This design was run with modified .lib files in place of the original ASAP7 PDK's. Gate delays, capacitances and power were changed (see the excerpt below), so these are not the results of the original ASAP7. The PDK's .lef, .gds and wire RC files are unchanged.

<file path="src/rtl/a2d_pkg.sv">
// Shared types and constants for the A2D SPI responder.
// Contents: FSM state enum, SPI clock-divider landmarks, frame length and a helper
// that builds the ADC command word for a channel.
package a2d_pkg;

  typedef enum logic [1:0] {
    StIdle,
    StFrm1,
    StGap,
    StFrm2
  } a2d_state_e;

  // SCLK = div[4]; loading DIV_START leaves SCLK high for the front porch.
  localparam logic [4:0] DIV_START  = 5'b10111;
  // SCLK about to rise: capture MISO.
  localparam logic [4:0] DIV_SAMPLE = 5'b01111;
  // SCLK about to fall: shift. Also the idle/frozen value.
  localparam logic [4:0] DIV_SHIFT  = 5'b11111;

  localparam int unsigned FRAME_BITS = 16;

  // ADC command: channel number in bits [13:11], everything else zero.
  function automatic logic [15:0] cmd_word(input logic [2:0] ch);
    return {2'b00, ch, 11'h000};
  endfunction

endpackage

</file>
<file path="src/rtl/a2d_spi_intf_if.sv">
// Request/response handshake between the slider/pot scanner and the A2D responder.
// Signals: strt_cnv (request pulse), chnnl (channel), cnv_cmplt (result valid level),
// res (12-bit result).
// Modports: master = scanner side, slave = A2D responder side.
interface a2d_spi_intf_if;

  logic        strt_cnv;
  logic [2:0]  chnnl;
  logic        cnv_cmplt;
  logic [11:0] res;

  modport master (
    output strt_cnv,
    output chnnl,
    input  cnv_cmplt,
    input  res
  );

  modport slave (
    input  strt_cnv,
    input  chnnl,
    output cnv_cmplt,
    output res
  );

endinterface

</file>
<file path="src/rtl/a2d_spi_shifter.sv">
// SPI frame engine: SCLK divider, bit counter, MISO sample flop and 16-bit shifter.
// Ports:
//   clk, rst_n     clock, async active-low reset
//   load_i         start a frame: load load_word_i, restart divider at the porch
//   load_word_i    command word shifted out on MOSI
//   run_i          frame in progress (chip select asserted)
//   miso_i         serial data from the ADC
//   sclk_o         SPI clock, idles high
//   mosi_o         serial data to the ADC (shifter MSB)
//   frame_done_o   high in the cycle whose edge performs the 16th shift
//   rx_word_o      low 12 bits of the shifter (received data once the frame ends)
module a2d_spi_shifter
  import a2d_pkg::*;
(
  input  logic        clk,
  input  logic        rst_n,
  input  logic        load_i,
  input  logic [15:0] load_word_i,
  input  logic        run_i,
  input  logic        miso_i,
  output logic        sclk_o,
  output logic        mosi_o,
  output logic        frame_done_o,
  output logic [11:0] rx_word_o
);

  logic [4:0]  div_q, div_d;
  logic [4:0]  bit_cnt_q, bit_cnt_d;
  logic        miso_smp_q, miso_smp_d;
  logic [15:0] shft_q, shft_d;

  logic sample_evt;
  logic shift_evt;

  assign sample_evt   = run_i && (div_q == DIV_SAMPLE);
  // The fall right after the porch has no sampled bit behind it yet.
  assign shift_evt    = run_i && (div_q == DIV_SHIFT) && (bit_cnt_q != 5'd0);
  assign frame_done_o = shift_evt && (bit_cnt_q == 5'(FRAME_BITS));

  always_comb begin
    div_d      = div_q;
    bit_cnt_d  = bit_cnt_q;
    miso_smp_d = miso_smp_q;
    shft_d     = shft_q;
    if (load_i) begin
      div_d     = DIV_START;
      bit_cnt_d = 5'd0;
      shft_d    = load_word_i;
    end else begin
      // Freeze on the last shift so SCLK stays high instead of emitting a stray fall.
      if (run_i && !frame_done_o) begin
        div_d = div_q + 5'd1;
      end else begin
        div_d = DIV_SHIFT;
      end
      if (sample_evt) begin
        miso_smp_d = miso_i;
        bit_cnt_d  = bit_cnt_q + 5'd1;
      end
      if (shift_evt) begin
        shft_d = {shft_q[14:0], miso_smp_q};
      end
      if (frame_done_o) begin
        bit_cnt_d = 5'd0;
      end
    end
  end

  always_ff @(posedge clk or negedge rst_n) begin
    if (!rst_n) begin
      div_q      <= DIV_SHIFT;
      bit_cnt_q  <= 5'd0;
      miso_smp_q <= 1'b0;
      shft_q     <= 16'h0000;
    end else begin
      div_q      <= div_d;
      bit_cnt_q  <= bit_cnt_d;
      miso_smp_q <= miso_smp_d;
      shft_q     <= shft_d;
    end
  end

  assign sclk_o    = div_q[4];
  assign mosi_o    = shft_q[15];
  assign rx_word_o = shft_q[11:0];

endmodule

</file>
<file path="src/rtl/a2d_spi_intf.sv">
// A2D responder: on an accepted strt_cnv, runs two 16-bit SPI frames carrying the
// channel command, separated by a chip-select gap, and returns the second frame's
// low 12 bits on res with cnv_cmplt.
// Ports:
//   clk, rst_n   clock, async active-low reset
//   req          scanner handshake (slave modport: strt_cnv, chnnl in; cnv_cmplt, res out)
//   MISO         ADC serial data out
//   a2d_SS_n     ADC chip select, active-low
//   SCLK         SPI clock, idles high
//   MOSI         SPI data to the ADC
module a2d_spi_intf
  import a2d_pkg::*;
#(
  parameter int unsigned GAP_CLKS = 32
) (
  input  logic                 clk,
  input  logic                 rst_n,
  a2d_spi_intf_if.slave        req,
  input  logic                 MISO,
  output logic                 a2d_SS_n,
  output logic                 SCLK,
  output logic                 MOSI
);

  localparam int unsigned GapW = (GAP_CLKS > 1) ? $clog2(GAP_CLKS) : 1;
  localparam logic [GapW-1:0] GapLast = GapW'(GAP_CLKS - 1);

  a2d_state_e      state_q, state_d;
  logic [GapW-1:0] gap_q, gap_d;
  logic            ss_n_q, ss_n_d;
  logic [11:0]     res_q, res_d;
  logic            cmplt_q, cmplt_d;
  logic [2:0]      ch_q, ch_d;

  logic        load;
  logic [15:0] load_word;
  logic        frame_done;
  logic [11:0] rx_word;

  a2d_spi_shifter u_shifter (
    .clk          (clk),
    .rst_n        (rst_n),
    .load_i       (load),
    .load_word_i  (load_word),
    .run_i        (~ss_n_q),
    .miso_i       (MISO),
    .sclk_o       (SCLK),
    .mosi_o       (MOSI),
    .frame_done_o (frame_done),
    .rx_word_o    (rx_word)
  );

  always_comb begin
    state_d   = state_q;
    gap_d     = gap_q;
    ss_n_d    = ss_n_q;
    res_d     = res_q;
    cmplt_d   = cmplt_q;
    ch_d      = ch_q;
    load      = 1'b0;
    load_word = cmd_word(ch_q);
    unique case (state_q)
      StIdle: begin
        if (req.strt_cnv) begin
          ch_d      = req.chnnl;
          load      = 1'b1;
          load_word = cmd_word(req.chnnl);
          ss_n_d    = 1'b0;
          cmplt_d   = 1'b0;
          state_d   = StFrm1;
        end
      end
      StFrm1: begin
        if (frame_done) begin
          ss_n_d  = 1'b1;
          gap_d   = '0;
          state_d = StGap;
        end
      end
      StGap: begin
        if (gap_q == GapLast) begin
          load    = 1'b1;
          ss_n_d  = 1'b0;
          state_d = StFrm2;
        end else begin
          gap_d = gap_q + 1'b1;
        end
      end
      StFrm2: begin
        // Chip select drops on the 16th shift; the shifter holds the full word one
        // cycle later, and staying here that cycle keeps strt_cnv ignored.
        if (frame_done) begin
          ss_n_d = 1'b1;
        end else if (ss_n_q) begin
          res_d   = rx_word;
          cmplt_d = 1'b1;
          state_d = StIdle;
        end
      end
      default: state_d = StIdle;
    endcase
  end

  always_ff @(posedge clk or negedge rst_n) begin
    if (!rst_n) begin
      state_q <= StIdle;
      gap_q   <= '0;
      ss_n_q  <= 1'b1;
      res_q   <= 12'h000;
      cmplt_q <= 1'b0;
      ch_q    <= 3'd0;
    end else begin
      state_q <= state_d;
      gap_q   <= gap_d;
      ss_n_q  <= ss_n_d;
      res_q   <= res_d;
      cmplt_q <= cmplt_d;
      ch_q    <= ch_d;
    end
  end

  assign a2d_SS_n      = ss_n_q;
  assign req.cnv_cmplt = cmplt_q;
  assign req.res       = res_q;

endmodule
</file>
<file path="src/flat_wrapper.sv">
// flat-port wrapper written by rule: the top's interface ports become plain ports
module a2d_spi_intf_flat import a2d_pkg::*;
#(
  parameter int unsigned GAP_CLKS = 32
)
  (clk, rst_n, MISO, a2d_SS_n, SCLK, MOSI, req_strt_cnv, req_chnnl, req_cnv_cmplt, req_res);
  a2d_spi_intf_if req_i ();
  input  logic clk;
  input  logic rst_n;
  input  logic MISO;
  output logic a2d_SS_n;
  output logic SCLK;
  output logic MOSI;
  input wire logic [$bits(req_i.strt_cnv)-1:0] req_strt_cnv;
  input wire logic [$bits(req_i.chnnl)-1:0] req_chnnl;
  output wire logic [$bits(req_i.cnv_cmplt)-1:0] req_cnv_cmplt;
  output wire logic [$bits(req_i.res)-1:0] req_res;
  assign req_i.strt_cnv = req_strt_cnv;
  assign req_i.chnnl = req_chnnl;
  assign req_cnv_cmplt = req_i.cnv_cmplt;
  assign req_res = req_i.res;
  a2d_spi_intf #(.GAP_CLKS(GAP_CLKS)) u_core (.clk(clk), .rst_n(rst_n), .req(req_i), .MISO(MISO), .a2d_SS_n(a2d_SS_n), .SCLK(SCLK), .MOSI(MOSI));
endmodule
</file>
<file path="config.mk">
export PLATFORM = asap7
export DESIGN_NAME = a2d_spi_intf_flat
export DESIGN_NICKNAME = d
export VERILOG_FILES = /design/src/rtl/a2d_pkg.sv /design/src/rtl/a2d_spi_intf_if.sv /design/src/rtl/a2d_spi_shifter.sv /design/src/rtl/a2d_spi_intf.sv /design/src/flat_wrapper.sv
export SDC_FILE = /design/constraint.sdc
export NUM_CORES = 1
export LEC_CHECK = 0
export ABC_AREA = 1
export BUFFER_PORTS_ARGS = -buffer_cell BUFx2_ASAP7_75t_R
export CAP_MARGIN = 10
export CORE_MARGIN = 2
export CORE_UTILIZATION = 55
export CORNER = WC
export CTS_CLUSTER_DIAMETER = 30
export DETAILED_ROUTE_END_ITERATION = 10
export GPL_TIMING_DRIVEN = 0
export PLACE_DENSITY = 0.74
export SYNTH_ARGS = -nofsm -noshare
export SYNTH_HDL_FRONTEND = slang
export SYNTH_SLANG_ARGS = --single-unit
export TNS_END_PERCENT = 5
export WC_NLDM_LIB_FILES = /design/modified/asap7sc7p5t_AO_RVT_SS_nldm_211120.lib /design/modified/asap7sc7p5t_INVBUF_RVT_SS_nldm_220122.lib /design/modified/asap7sc7p5t_OA_RVT_SS_nldm_211120.lib /design/modified/asap7sc7p5t_SIMPLE_RVT_SS_nldm_211120.lib /design/modified/asap7sc7p5t_SEQ_RVT_SS_nldm_220123.lib
</file>
<file path="constraint.sdc">
# times in ps, capacitances in fF
create_clock -name clk -period 360 [get_ports clk]
set_input_delay 72 -clock clk [delete_from_list [all_inputs] [get_ports clk]]
set_output_delay 72 -clock clk [all_outputs]
set_load 5 [all_outputs]
</file>
<file path="asap7_excerpts/config.mk">
# From asap7/config.mk (excerpt)
# The design's config.mk overrides what is set with ?=.
export DONT_USE_CELLS          = *x1p*_ASAP7* *xp*_ASAP7*
export DONT_USE_CELLS          += SDF* ICG*
export MIN_ROUTING_LAYER       ?= M2
export MIN_CLK_ROUTING_LAYER   ?= M4
export MAX_ROUTING_LAYER       ?= M7
</file>
<file path="asap7_excerpts/tech.lef">
# From asap7/lef/asap7_tech_1x_201209.lef (excerpt)
LAYER M1
  TYPE ROUTING ;
  DIRECTION VERTICAL ;
  PITCH 0.036 ;
  WIDTH 0.018 ;
END M1
LAYER M2
  TYPE ROUTING ;
  DIRECTION HORIZONTAL ;
  WIDTH 0.018 ;
  PITCH 0.045 0.036 ;
END M2
LAYER M3
  TYPE ROUTING ;
  DIRECTION VERTICAL ;
  PITCH 0.036 ;
  WIDTH 0.018 ;
END M3
LAYER M4
  TYPE ROUTING ;
  DIRECTION HORIZONTAL ;
  PITCH 0.048 ;
  WIDTH 0.024 ;
END M4
LAYER M5
  TYPE ROUTING ;
  DIRECTION VERTICAL ;
  PITCH 0.048 ;
  WIDTH 0.024 ;
END M5
LAYER M6
  TYPE ROUTING ;
  DIRECTION HORIZONTAL ;
  PITCH 0.064 ;
  WIDTH 0.032 ;
END M6
LAYER M7
  TYPE ROUTING ;
  DIRECTION VERTICAL ;
  PITCH 0.064 ;
  WIDTH 0.032 ;
  TYPE ROUTING ;
  DIRECTION VERTICAL ;
END M7
# From asap7/lef/asap7sc7p5t_28_R_1x_220121a.lef (excerpt)
SITE asap7sc7p5t
  CLASS CORE ;
  SIZE 0.054 BY 0.270 ;
END asap7sc7p5t
</file>
<file path="asap7_excerpts/setRC.tcl">
# From asap7/setRC.tcl (excerpt)
# kohm/um and fF/um, for estimates until the routed wires are extracted.
set_layer_rc -layer M2 -resistance 4.62311E-02 -capacitance 1.84542E-01
set_layer_rc -layer M3 -resistance 3.63251E-02 -capacitance 1.53955E-01
set_layer_rc -layer M4 -resistance 2.03083E-02 -capacitance 1.89434E-01
set_layer_rc -layer M5 -resistance 1.93005E-02 -capacitance 1.71593E-01
set_layer_rc -layer M6 -resistance 1.18619E-02 -capacitance 1.76146E-01
set_layer_rc -layer M7 -resistance 1.25311E-02 -capacitance 1.47030E-01
set_wire_rc -signal -resistance 3.23151E-02 -capacitance 1.73323E-01
set_wire_rc -clock -resistance 5.13971E-02 -capacitance 1.44549E-01
</file>
<file path="asap7_excerpts/modified/cells.lib">
/* modified .lib (not the original values) */
/* Excerpt of the modified library that the flow read. Cells: for some kinds of gate, the type with
   the most instances after synthesis (run 1). It also covers part of the worst setup path after
   layout (run 1). Some of that path's arcs have their delay table, with only the index points near
   the path's slews and loads. Further tables are examples, with their first few index points only.
   All files have the units and conditions of the first. Everything else is left out. */
/* /design/modified/asap7sc7p5t_AO_RVT_SS_nldm_211120.lib (modified) */
library (asap7sc7p5t_AO_RVT_SS_nldm_211120) {
  delay_model : table_lookup;
  capacitive_load_unit (1,ff);
  leakage_power_unit : "1pW";
  time_unit : "1ps";
  voltage_unit : "1V";
  nom_voltage : 0.63;
  lu_table_template (delay_template_7x7_x1) {
    variable_1 : input_net_transition;
    variable_2 : total_output_net_capacitance;
  }
  cell (AO21x1_ASAP7_75t_R) {
    area : 0.08748;
    leakage_power () {
      value : 1053.08;
    }
    pin (Y) {
      direction : output;
      function : "(A1 * A2) + (B)";
      max_capacitance : 46.08;
      timing () {
        related_pin : "A1";
        timing_sense : positive_unate;
        timing_type : combinational;
        cell_rise (delay_template_7x7_x1) {
          index_1 ("5, 10");
          index_2 ("0.72, 1.44");
          values ( \
            "16.6807, 20.2302", \
            "17.5343, 21.0859" \
          );
        }
      }
    }
    pin (A1) {
      direction : input;
      capacitance : 0.463055;
      rise_capacitance : 0.463055;
      fall_capacitance : 0.456354;
    }
    pin (A2) {
      direction : input;
      capacitance : 0.475427;
      rise_capacitance : 0.475213;
      fall_capacitance : 0.475427;
    }
    pin (B) {
      direction : input;
      capacitance : 0.476227;
      rise_capacitance : 0.472807;
      fall_capacitance : 0.476227;
    }
  }
}
/* /design/modified/asap7sc7p5t_INVBUF_RVT_SS_nldm_220122.lib (modified) */
library (asap7sc7p5t_INVBUF_RVT_SS_nldm_211120) {
  lu_table_template (delay_template_7x7_x1) {
    variable_1 : input_net_transition;
    variable_2 : total_output_net_capacitance;
  }
  cell (BUFx2_ASAP7_75t_R) {
    area : 0.0729;
    leakage_power () {
      value : 735.501;
    }
    pin (Y) {
      direction : output;
      function : "A";
      max_capacitance : 92.16;
      timing () {
        related_pin : "A";
        timing_sense : positive_unate;
        timing_type : combinational;
        cell_rise (delay_template_7x7_x1) {
          index_1 ("40, 80, 160");
          index_2 ("2.88, 5.76");
          values ( \
            "35.2766, 43.4065", \
            "43.9627, 52.1991", \
            "56.0337, 64.3328" \
          );
        }
      }
    }
    pin (A) {
      direction : input;
      capacitance : 0.54702;
      rise_capacitance : 0.54702;
      fall_capacitance : 0.546885;
    }
  }
  cell (INVx1_ASAP7_75t_R) {
    area : 0.04374;
    leakage_power () {
      value : 502.082;
    }
    pin (Y) {
      direction : output;
      function : "!A";
      max_capacitance : 46.08;
      timing () {
        related_pin : "A";
        timing_sense : negative_unate;
        timing_type : combinational;
        cell_rise (delay_template_7x7_x1) {
          index_1 ("40, 80, 160");
          index_2 ("1.44, 2.88, 5.76");
          values ( \
            "16.9005, 23.2507, 34.8685", \
            "22.6809, 31.4521, 44.4393", \
            "30.1524, 42.4082, 60.6191" \
          );
        }
      }
    }
    pin (A) {
      direction : input;
      capacitance : 0.596129;
      rise_capacitance : 0.596129;
      fall_capacitance : 0.595455;
    }
  }
}
/* /design/modified/asap7sc7p5t_OA_RVT_SS_nldm_211120.lib (modified) */
library (asap7sc7p5t_OA_RVT_SS_nldm_211120) {
  lu_table_template (delay_template_7x7_x1) {
    variable_1 : input_net_transition;
    variable_2 : total_output_net_capacitance;
  }
  power_lut_template (power_template_7x7_x1) {
    variable_1 : input_transition_time;
    variable_2 : total_output_net_capacitance;
  }
  cell (OAI21x1_ASAP7_75t_R) {
    area : 0.11664;
    leakage_power () {
      value : 859.144;
    }
    pin (Y) {
      direction : output;
      function : "(!A1 * !A2) + (!B)";
      max_capacitance : 46.08;
      timing () {
        related_pin : "A1";
        timing_sense : negative_unate;
        timing_type : combinational;
        cell_rise (delay_template_7x7_x1) {
          index_1 ("5, 10, 20");
          index_2 ("0.72, 1.44, 2.88");
          values ( \
            "9.06726, 11.873, 17.3983", \
            "9.91374, 12.7061, 18.2711", \
            "11.729, 14.5285, 20.1037" \
          );
        }
      }
      internal_power () {
        related_pin : "B";
        when : "(!A1 * A2)";
        rise_power (power_template_7x7_x1) {
          index_1 ("5, 10, 20");
          index_2 ("0.72, 1.44");
          values ( \
            "0.218663, 0.221399", \
            "0.214776, 0.217506", \
            "0.209535, 0.213212" \
          );
        }
      }
    }
    pin (A1) {
      direction : input;
      capacitance : 0.740333;
      rise_capacitance : 0.740333;
      fall_capacitance : 0.733306;
    }
    pin (A2) {
      direction : input;
      capacitance : 0.629544;
      rise_capacitance : 0.629544;
      fall_capacitance : 0.628199;
    }
    pin (B) {
      direction : input;
      capacitance : 0.840643;
      rise_capacitance : 0.839981;
      fall_capacitance : 0.840643;
    }
  }
}
/* /design/modified/asap7sc7p5t_SIMPLE_RVT_SS_nldm_211120.lib (modified) */
library (asap7sc7p5t_SIMPLE_RVT_SS_nldm_211120) {
  lu_table_template (delay_template_7x7_x1) {
    variable_1 : input_net_transition;
    variable_2 : total_output_net_capacitance;
  }
  power_lut_template (power_template_7x7_x1) {
    variable_1 : input_transition_time;
    variable_2 : total_output_net_capacitance;
  }
  cell (AND4x1_ASAP7_75t_R) {
    area : 0.10206;
    leakage_power () {
      value : 788.538;
    }
    pin (Y) {
      direction : output;
      function : "(A * B * C * D)";
      max_capacitance : 46.08;
      timing () {
        related_pin : "A";
        timing_sense : positive_unate;
        timing_type : combinational;
        cell_rise (delay_template_7x7_x1) {
          index_1 ("5, 10, 20");
          index_2 ("0.72, 1.44");
          values ( \
            "33.3053, 38.8426", \
            "34.188, 39.7056", \
            "36.1829, 41.7053" \
          );
        }
      }
    }
    pin (A) {
      direction : input;
      capacitance : 0.597306;
      rise_capacitance : 0.596595;
      fall_capacitance : 0.597306;
    }
    pin (B) {
      direction : input;
      capacitance : 0.551816;
      rise_capacitance : 0.551816;
      fall_capacitance : 0.542303;
    }
    pin (C) {
      direction : input;
      capacitance : 0.547894;
      rise_capacitance : 0.547894;
      fall_capacitance : 0.536725;
    }
    pin (D) {
      direction : input;
      capacitance : 0.568599;
      rise_capacitance : 0.568599;
      fall_capacitance : 0.555986;
    }
  }
  cell (NAND2x1_ASAP7_75t_R) {
    area : 0.08748;
    leakage_power () {
      value : 377.363;
    }
    pin (Y) {
      direction : output;
      function : "(!A) + (!B)";
      max_capacitance : 46.08;
      timing () {
        related_pin : "A";
        timing_sense : negative_unate;
        timing_type : combinational;
        cell_rise (delay_template_7x7_x1) {
          index_1 ("5, 10");
          index_2 ("0.72, 1.44, 2.88");
          values ( \
            "15.2472, 20.0818, 29.5474", \
            "16.9219, 21.7981, 31.303" \
          );
        }
      }
    }
    pin (A) {
      direction : input;
      capacitance : 0.934148;
      rise_capacitance : 0.934148;
      fall_capacitance : 0.901344;
    }
    pin (B) {
      direction : input;
      capacitance : 0.933688;
      rise_capacitance : 0.933596;
      fall_capacitance : 0.933688;
    }
  }
  cell (NOR2x1_ASAP7_75t_R) {
    area : 0.08748;
    leakage_power () {
      value : 960.296;
    }
    pin (Y) {
      direction : output;
      function : "(!A * !B)";
      max_capacitance : 46.08;
      timing () {
        related_pin : "A";
        timing_sense : negative_unate;
        timing_type : combinational;
        cell_rise (delay_template_7x7_x1) {
          index_1 ("5, 10, 20");
          index_2 ("0.72, 1.44, 2.88");
          values ( \
            "14.0841, 18.7807, 28.0714", \
            "15.7326, 20.464, 29.7929", \
            "18.5862, 23.353, 32.7386" \
          );
        }
      }
    }
    pin (A) {
      direction : input;
      capacitance : 0.695752;
      rise_capacitance : 0.675688;
      fall_capacitance : 0.695752;
    }
    pin (B) {
      direction : input;
      capacitance : 0.707184;
      rise_capacitance : 0.707184;
      fall_capacitance : 0.705909;
    }
  }
  cell (OR3x1_ASAP7_75t_R) {
    area : 0.08748;
    leakage_power () {
      value : 408.592;
    }
    pin (Y) {
      direction : output;
      function : "(A) + (B) + (C)";
      max_capacitance : 46.08;
      timing () {
        related_pin : "A";
        timing_sense : positive_unate;
        timing_type : combinational;
        cell_rise (delay_template_7x7_x1) {
          index_1 ("5, 10, 20");
          index_2 ("0.72, 1.44, 2.88");
          values ( \
            "11.743, 14.7179, 20.4185", \
            "12.8076, 15.7971, 21.5245", \
            "14.9306, 17.9043, 23.5666" \
          );
        }
      }
      internal_power () {
        related_pin : "C";
        rise_power (power_template_7x7_x1) {
          index_1 ("5, 10, 20");
          index_2 ("0.72, 1.44, 2.88");
          values ( \
            "0.0622109, 0.0644423, 0.0662023", \
            "0.0609675, 0.0631995, 0.065078", \
            "0.057918, 0.0597968, 0.0617772" \
          );
        }
      }
    }
    pin (A) {
      direction : input;
      capacitance : 0.565654;
      rise_capacitance : 0.565654;
      fall_capacitance : 0.564892;
    }
    pin (B) {
      direction : input;
      capacitance : 0.52623;
      rise_capacitance : 0.519438;
      fall_capacitance : 0.52623;
    }
    pin (C) {
      direction : input;
      capacitance : 0.526767;
      rise_capacitance : 0.517565;
      fall_capacitance : 0.526767;
    }
  }
  cell (TIEHIx1_ASAP7_75t_R) {
    area : 0.04374;
    leakage_power () {
      value : 0.789964;
    }
    pin (H) {
      direction : output;
      function : "1";
    }
  }
  cell (XNOR2x2_ASAP7_75t_R) {
    area : 0.16038;
    leakage_power () {
      value : 1213.59;
    }
    pin (Y) {
      direction : output;
      function : "(A * B) + (!A * !B)";
      max_capacitance : 92.16;
      timing () {
        related_pin : "A";
        timing_sense : positive_unate;
        timing_type : combinational;
        when : "B";
        cell_rise (delay_template_7x7_x1) {
          index_1 ("5, 10");
          index_2 ("1.44, 2.88, 5.76");
          values ( \
            "23.5249, 27.8664, 35.3678", \
            "24.5012, 28.8443, 36.3464" \
          );
        }
      }
    }
    pin (A) {
      direction : input;
      capacitance : 0.99241;
      rise_capacitance : 0.991515;
      fall_capacitance : 0.99241;
    }
    pin (B) {
      direction : input;
      capacitance : 0.94467;
      rise_capacitance : 0.94467;
      fall_capacitance : 0.851013;
    }
  }
}
/* /design/modified/asap7sc7p5t_SEQ_RVT_SS_nldm_220123.lib (modified) */
library (asap7sc7p5t_SEQ_RVT_SS_nldm_220123) {
  lu_table_template (delay_template_7x7) {
    variable_1 : input_net_transition;
    variable_2 : total_output_net_capacitance;
  }
  power_lut_template (passive_power_template_7x1) {
    variable_1 : input_transition_time;
  }
  cell (DFFASRHQNx1_ASAP7_75t_R) {
    area : 0.37908;
    leakage_power () {
      value : 2362.59;
    }
    pin (QN) {
      direction : output;
      function : "IQN";
      max_capacitance : 46.08;
      timing () {
        related_pin : "CLK";
        timing_sense : non_unate;
        timing_type : rising_edge;
        cell_fall (delay_template_7x7) {
          index_1 ("40, 80");
          index_2 ("2.88, 5.76");
          values ( \
            "101.222, 119.084", \
            "110.838, 128.718" \
          );
        }
      }
    }
    pin (CLK) {
      direction : input;
      capacitance : 0.460021;
      rise_capacitance : 0.460021;
      fall_capacitance : 0.4594;
      internal_power () {
        when : "(!D * !RESETN * !SETN * !QN)";
        rise_power (passive_power_template_7x1) {
          index_1 ("5, 10");
          values ( \
            "0.154956, 0.153808" \
          );
        }
      }
    }
    pin (D) {
      direction : input;
      capacitance : 0.55948;
      rise_capacitance : 0.55948;
      fall_capacitance : 0.552995;
    }
    pin (RESETN) {
      direction : input;
      capacitance : 0.746267;
      rise_capacitance : 0.746267;
      fall_capacitance : 0.74313;
    }
    pin (SETN) {
      direction : input;
      capacitance : 1.08799;
      rise_capacitance : 1.08799;
      fall_capacitance : 1.08745;
    }
    ff (IQN,IQNN) {
      clear : "!SETN";
      clocked_on : "CLK";
      next_state : "!D";
      preset : "!RESETN";
    }
  }
}
</file>
(results with the modified .lib)
## Cells and area after synthesis (run 1), for the excerpt's cell types

Instances and area:

| cell type | count | total area (um^2) |
|---|---|---|
| OAI21x1 | 54 | 6.299 |
| DFFASRHQNx1 | 51 | 19.333 |
| INVx1 | 35 | 1.531 |
| OR3x1 | 31 | 2.712 |
| NAND2x1 | 26 | 2.274 |
| NOR2x1 | 9 | 0.787 |
| AO21x1 | 7 | 0.612 |
| BUFx2 | 5 | 0.364 |
| XNOR2x2 | 4 | 0.642 |
| AND4x1 | 3 | 0.306 |
| TIEHIx1 | 1 | 0.044 |
| types not in the excerpt (16) | 37 | 4.476 |
| total | 263 | 39.381 |

## Slew, load and delay along the final worst setup path (run 1)

Loads are pin plus wire capacitance. Wire resistance can move a delay away from a plain table lookup.

- Path kind: register to output
- Clock arrival at the launching flip-flop: 69.9 ps

Arcs:

| cell type | timing arc | edge in and out | input wire delay (ps) | slew at the input (ps) | fanout | load (fF) | cell delay (ps) |
|---|---|---|---|---|---|---|---|
| DFFASRHQNx1 | CLK -> QN | rise -> fall | 0.0 | 57.5 | 6 | 5.16 | 119.2 |
| INVx1 | A -> Y | fall -> rise | 0.7 | 74.1 | 5 | 3.70 | 33.6 |
| BUFx2 | A -> Y | rise -> rise | 0.7 | 44.2 | 1 | 5.20 | 42.5 |

- Arrival time: 267.1 ps
- Data required time: 288.0 ps
- Path slack: 20.9 ps

(results with the modified .lib)
==> key figures, run 1 <==
Timing
  – Slew @ Worst Pin: just over 100 ps
  – Clk_skew: 7.88 ps
  – Final count of negative-setup-slack endpoints: 0
  – Max-slew violations: 0
  – RSZ-0062 raised after global routing: no
  – Final worst slack: 20.9 ps
  – Setup TNS: 0 ps
  – Min Hold Slack: 14.5 ps
  – Tcrit/Tclk final: 0.942
  – Minimum clock period: 339 ps
  – Fmax: 2.95 GHz
  – Final Hold Fails: 0
  – Slew margin rel.: 0.683

Drt
  – Routed len/inst: 1.45 um
  – Iter 0 DRT Violations: 64
  – Antenna Nets Post-Route: 0
  – Post-route DRC: 0
  – Drt first pass iters: 4
  – Post-Route WL: 589 um
  – Vias per cell: between 6 and 7
  – Vias: 2466

Placement
  – Post-place setup slack: 34.1 ps
  – GPL Wtd Cong: 0.540
  – Placed cell area: 44.9 sq um
  – Port Buffers: 22
  – DP HPWL: roughly 460 um

Pwr
  – VDD IR max: 2140 uV
  – Power per cell area: approximately 7700 nW/um^2
  – Leak: 238 nW

Worst setup path
  – R2R depth: 9
  – Worst Path Arrival: 267 ps
  – Crit Path Class: register to output pin
  – Critical Path Start Type: register
  – Crit. End Element: output pin
  – Worst Path Required: roughly 290 ps
  – Crit path max fanout: 6

Die
  – Core ar.: 67.8 sq um
  – Initial Util: 0.581
  – I/O pins: 23
  – Full die area: between 150 and 200 sq um
  – Die width: 12.5 um
  – # rows: 30
  – Die Y: 12.5 um

GRT
  – Largest net degree at the start of global routing: 52
  – First-pass GRT wire length: 1020 um
  – Vias in the first global route: 2279
  – Gr ovfl total: 0
  – All-layer global routing usage: 0.0494

Synthesis
  – Synth unique cells: 27
  – Ys Warns: 1
  – FF+latch count, synth: 51
  – Mapped cell area: 39.4 sq um
  – Sequential share of the synthesized area: 0.491
  – Mean Syn Cell Area: approximately 0.15 sq um
  – Top cell type's share of synthesized area: 0.491
  – Dominant cells by area after synthesis: DFFASRHQNx1 (49%), OAI21x1 (16%), OR3x1 (6.9%)
  – Largest area contributor in the netlist: DFFASRHQNx1
  – Cells after synthesis: around 260

Clock tree
  – Total CTS buffers: 5
  – Clock buffer depth: 2
  – CTS tree: built
  – Clock Sinks: 51
  – H-tree depth reported by CTS: 2
  – CTS resizes: 0
  – Root buffer cell: BUFx2
  – Clk pin slew, worst setup/hold paths: around 62 ps
  – # Post-CTS Setup Buffers: 0
  – Clk Latency, worst-skew pair: about 71 ps

Min path
  – HP Class: input port to async pin

Cells and area
  – Number of diodes: 0
  – Share of layout cells above drive strength 1: 0.202
  – Finished Cell Area: 46.1 sq um
  – Area grow syn2layout: 17.1%
  – Post-layout nets: 352

Status
  – Outcome: complete, no violations

Flow run
  – MaxCap Viol Count: 0
path summary, 6_finish.rpt:
kind / from / to / slack, ps
min reg2reg: u_core.u_shifter.shft_q[14] / u_core.u_shifter.shft_q[14] / 59
max: u_core.a2d_SS_n / a2d_SS_n / 21
max in group asynchronous: rst_n / u_core.u_shifter.div_q[3] / 253
max reg2reg: u_core.state_q[0] / u_core.u_shifter.shft_q[4] / 27
min in group clk: req_strt_cnv / u_core.state_q[0] / 20
min: rst_n / u_core.u_shifter.shft_q[3] / 15
synthesized netlist by cell type, drive strengths merged:
cell type / count
NAND2: 26
AOI211: 1
OAI22: 2
OR4: 1
AO31: 1
OAI21: 54
NOR3: 1
AND4: 3
OR2: 5
AOI21: 2
INV: 39
BUF: 12
AO21: 7
AO32: 1
XOR2: 4
DFFASRHQN: 51
AND3: 1
OA21: 5
TIEHI: 1
OR3: 31
XNOR2: 4
NOR2: 11
critical path, stage by stage, from the launching register on:
cell	delay, ps
DFFASRHQNx1	119
INVx1	34
BUFx2	42
area by class of cell:
type,instances,area (sq um)
repair buffers,25,2.20
well taps,60,1.75
fillers,389,21.7
multi-input cells,160,16.9
inverters,39,1.76
clock inverters,2,0.146
flip-flops and latches,51,19.3
clock buffers,6,0.437
tie cells,51,2.23
plain buffers,12,1.33
flip-flops by register name (all words and copies together) (netlist names):
| signal | count |
|---|---|
| u_core.u_shifter.shft_q | 16 |
| u_core.req.res | 12 |
| u_core.gap_q | 5 |
| u_core.u_shifter.bit_cnt_q | 5 |
| u_core.u_shifter.div_q | 5 |
| u_core.ch_q | 3 |
| u_core.state_q | 2 |
| u_core.a2d_SS_n | 1 |
| u_core.req.cnv_cmplt | 1 |
| u_core.u_shifter.miso_smp_q | 1 |
layout by cell type, fill, tap and decap left out, types with 2 or more instances in the layout:
cell type,instances
NOR2x2,2
OAI21x1,54
INVx1,35
AOI21x1,2
INVx2,4
BUFx3,3
NAND2x1,26
NOR2x1,9
INVx3,2
AND4x1,3
BUFx12f,3
AO21x1,7
XNOR2x2,4
DFFASRHQNx1,51
OR2x2,5
BUFx6f,3
OA21x2,5
XOR2x2,4
OR3x1,31
TIEHIx1,51
OAI22x1,2
BUFx2,34
per-layer routing:
layer  global-route usage  routed length [um]  vias up
M1                      -                   -      969
M2                  0.107                 225     1393
M3                  0.105                 305       87
M4                 0.0154                  43       17
M5                 0.0120                  15        0
M6                      0                   0        0
M7                      0                   0        -
cells by family (layout without fill, tap and decap cells):
group / count (synthesis) / count (layout) / share of synthesized area
flip-flops: 51 / 51 / 0.491
AO/OA/AOI/OAI: 73 / 73 / 0.215
buffers and inverters: 51 / 84 / 0.0785
other: 1 / 51 / 0.00111
XOR/XNOR: 8 / 8 / 0.0326
AND/OR/NAND/NOR: 79 / 79 / 0.182
power by group:
| group | switching (W) | internal, W |
|---|---|---|
| clock network | 0.0000424 | 0.0000128 |
| registers | 0.0000305 | 0.000103 |
| logic | 0.0000919 | 0.0000727 |
through the flow:
stage	std cells	utilization	total power, W
after CTS	403	0.671	0.000354
after global routing	406	0.680	0.000371
after floorplan	313	-	0.000277
final	406	0.680	0.000353
after global placement	395	0.663	0.000297
after detailed placement	395	0.663	0.000299
timing repair:
item	in CTS	in global routing
hold buffers	0	1
endpoints found under the setup margin	0	0
hold endpoints to repair	0	8
No activity file was read; power rests on OpenSTA's default activity.
==> run 2: changes to the inputs <==
- PLACE_DENSITY: 0.74 -> 0.75
(results with the modified .lib)
==> run 2 against run 1 <==
Compared with the run above: design area up 0.16%; non-clock buffer count down 1; global-route usage up 0.079 points; largest cell class unchanged.
==> key figures, run 2 (synthesized netlist as in run 1, its figures left out) <==
Status
  – Outcome: complete, no violations

Timing
  – Minimum clock period: 342 ps
  – Min Hold Slack: 5.47 ps
  – Slew @ Worst Pin: 112 ps
  – Final Hold Fails: 0
  – Max-slew violations: 0
  – Slew margin rel.: 0.649
  – Tcrit/Tclk final: 0.950
  – Fmax: 2.93 GHz
  – Setup TNS: 0 ps
  – Final count of negative-setup-slack endpoints: 0
  – RSZ-0062 raised after global routing: no
  – Clk_skew: 10.1 ps

Die
  – Core ar.: between 60 and 70 sq um
  – # rows: 30
  – Die width: 12.5 um
  – Full die area: 155 sq um
  – Initial Util: 0.581
  – I/O pins: 23
  – Die Y: 12.5 um

Placement
  – Placed insts: ~400
  – GPL Wtd Cong: 0.545
  – DP HPWL: about 460 um
  – Port Buffers: 22

Worst setup path
  – Crit. End Element: output pin
  – CP top delay family: flip-flops
  – Crit path max fanout: 6
  – Crit-path cells: INVx1 -> BUFx2
  – Buf+Inv Stages, Crit Path: 2
  – Critical Path Start Type: register
  – Crit path launch: u_core.a2d_SS_n
  – Reg2reg end: u_core.u_shifter.shft_q[7]
  – R2R depth: 9
  – Crit Path Class: register to output pin
  – Critical Path Max Stage Delay: 120 ps
  – Critical R2R Launch: u_core.state_q[0]
  – Worst reg2reg setup slack: 22 ps
  – Worst Path Arrival: 270 ps
  – Worst Path Required: 288 ps
  – CP max-delay cell: DFFASRHQNx1

Cells and area
  – Post-layout nets: 351
  – Area grow syn2layout: 17.3%
  – Largest reg by FF count: u_core.u_shifter.shft_q
  – Largest register FFs: 16
  – Most common cell after layout, fill and taps aside: OAI21x1
  – Share of layout cells above drive strength 1: 0.200
  – Most frequent cells in the layout: OAI21x1 (54), DFFASRHQNx1 (51), TIEHIx1 (51)
  – Non-filler cells, final: approximately 410
  – Number of diodes: 0

Pwr
  – Power Internal: ~0.00020 W
  – Comb pwr share: 0.458
  – Leak: about 240 nW
  – Clock power share: 0.174
  – Power per cell area: 7840 nW/um^2
  – Switching Fraction: 0.454
  – Reg power frac: 0.367
  – NetSw: 0.000164 W
  – VDD IR max: 2390 uV

Drt
  – Antenna Nets Post-Route: 0
  – Vias per cell: 5.97
  – Vias: 2419
  – Post-Route WL: 602 um
  – Drt first pass iters: 2
  – Post-route DRC: 0
  – Routed len/inst: 1.49 um
  – Iter 0 DRT Violations: 55

Flow run
  – MaxCap Viol Count: 0

GRT
  – Gr ovfl total: 0
  – Vias in the first global route: 2322
  – All-layer global routing usage: 0.0501
  – First-pass GRT wire length: 1030 um
  – Largest net degree at the start of global routing: 52

Clock tree
  – CTS resizes: 0
  – # Post-CTS Setup Buffers: 0
  – Root buffer cell: BUFx2
  – Clk pin slew, worst setup/hold paths: between 50 and 60 ps
  – CTS tree: built
  – Clock Sinks: 51
  – Clock buffer depth: 2
  – H-tree depth reported by CTS: 2
  – Clk Latency, worst-skew pair: 72 ps
  – Total CTS buffers: 5
  – Hold_buf cts: 0

Min path
  – HP Class: input port to async pin
-- run 2: cell count changes in the layout (fill, tap and decap cells not counted) --
cell	change
BUFx2	-1
BUFx8	+2
BUFx10	+1
BUFx12f	-1
INVx3	-2
-- run 2: worst max-delay path by stage --
stage	endpoint	slack (ps)	cells after the start
after global placement	u_core.u_shifter.shft_q[3]	34	9
after CTS	a2d_SS_n	15	2
after floorplan	u_core.u_shifter.shft_q[0]	60	9
final	a2d_SS_n	18	2
after detailed placement	u_core.u_shifter.bit_cnt_q[2]	33	8
after global routing	a2d_SS_n	7	2
-- run 2: power groups by stage --
stage / Combinational [W] / Sequential (W) / Clock, W
2_1_floorplan: 0.000146 / 0.000131 / 0
3_3_place_gp: 0.000162 / 0.000135 / 0
3_5_place_dp: 0.000165 / 0.000136 / 0
4_1_cts: 0.000166 / 0.000133 / 0.0000639
5_1_grt: 0.000175 / 0.000136 / 0.0000678
6_report: 0.000166 / 0.000133 / 0.0000632
-- run 2: worst reg2reg max path, stage by stage (launching register included) --
cell and delay, ps:
DFFASRHQNx1 128, INVx2 27, NOR2x2 25, INVx1 26, OAI21x1 20, INVx2 14, OAI21x1 11, BUFx6f 28
BUFx12f 26, OAI21x1 11
-- run 2: per-layer routing --
layer  wire length, um  up-vias  GRT usage  share of wire
M1                   -      967          -              -
M2                 220     1328      0.109           0.37
M3                 315      104      0.108           0.52
M4                  50       20     0.0146          0.083
M5                  17        0     0.0112          0.028
M6                   0        0          0              0
M7                   0        -          0              0
-- run 2: area by class of cell --
class | count | area (sq um)
Buffer | 12 | 1.33
Clock buffer | 8 | 0.787
Fill cell | 391 | 21.6
Inverter | 39 | 1.76
Multi-Input combinational cell | 160 | 16.9
Sequential cell | 51 | 19.3
Tap cell | 60 | 1.75
Tie cell | 51 | 2.23
Timing Repair Buffer | 24 | 2.07
-- run 2: through the flow --
| stage | setup WS, ps | utilization | instance area (sq um) | power (W) |
|---|---|---|---|---|
| after CTS | 15.0 | 0.674 | 45.7 | 0.000363 |
| after floorplan | 60.0 | - | 41.6 | 0.000277 |
| after global routing | 6.63 | 0.681 | 46.2 | 0.000379 |
| after global placement | 33.5 | 0.663 | 44.9 | 0.000297 |
| after detailed placement | 32.9 | 0.663 | 44.9 | 0.000301 |
| final | 18.1 | 0.681 | 46.2 | 0.000362 |
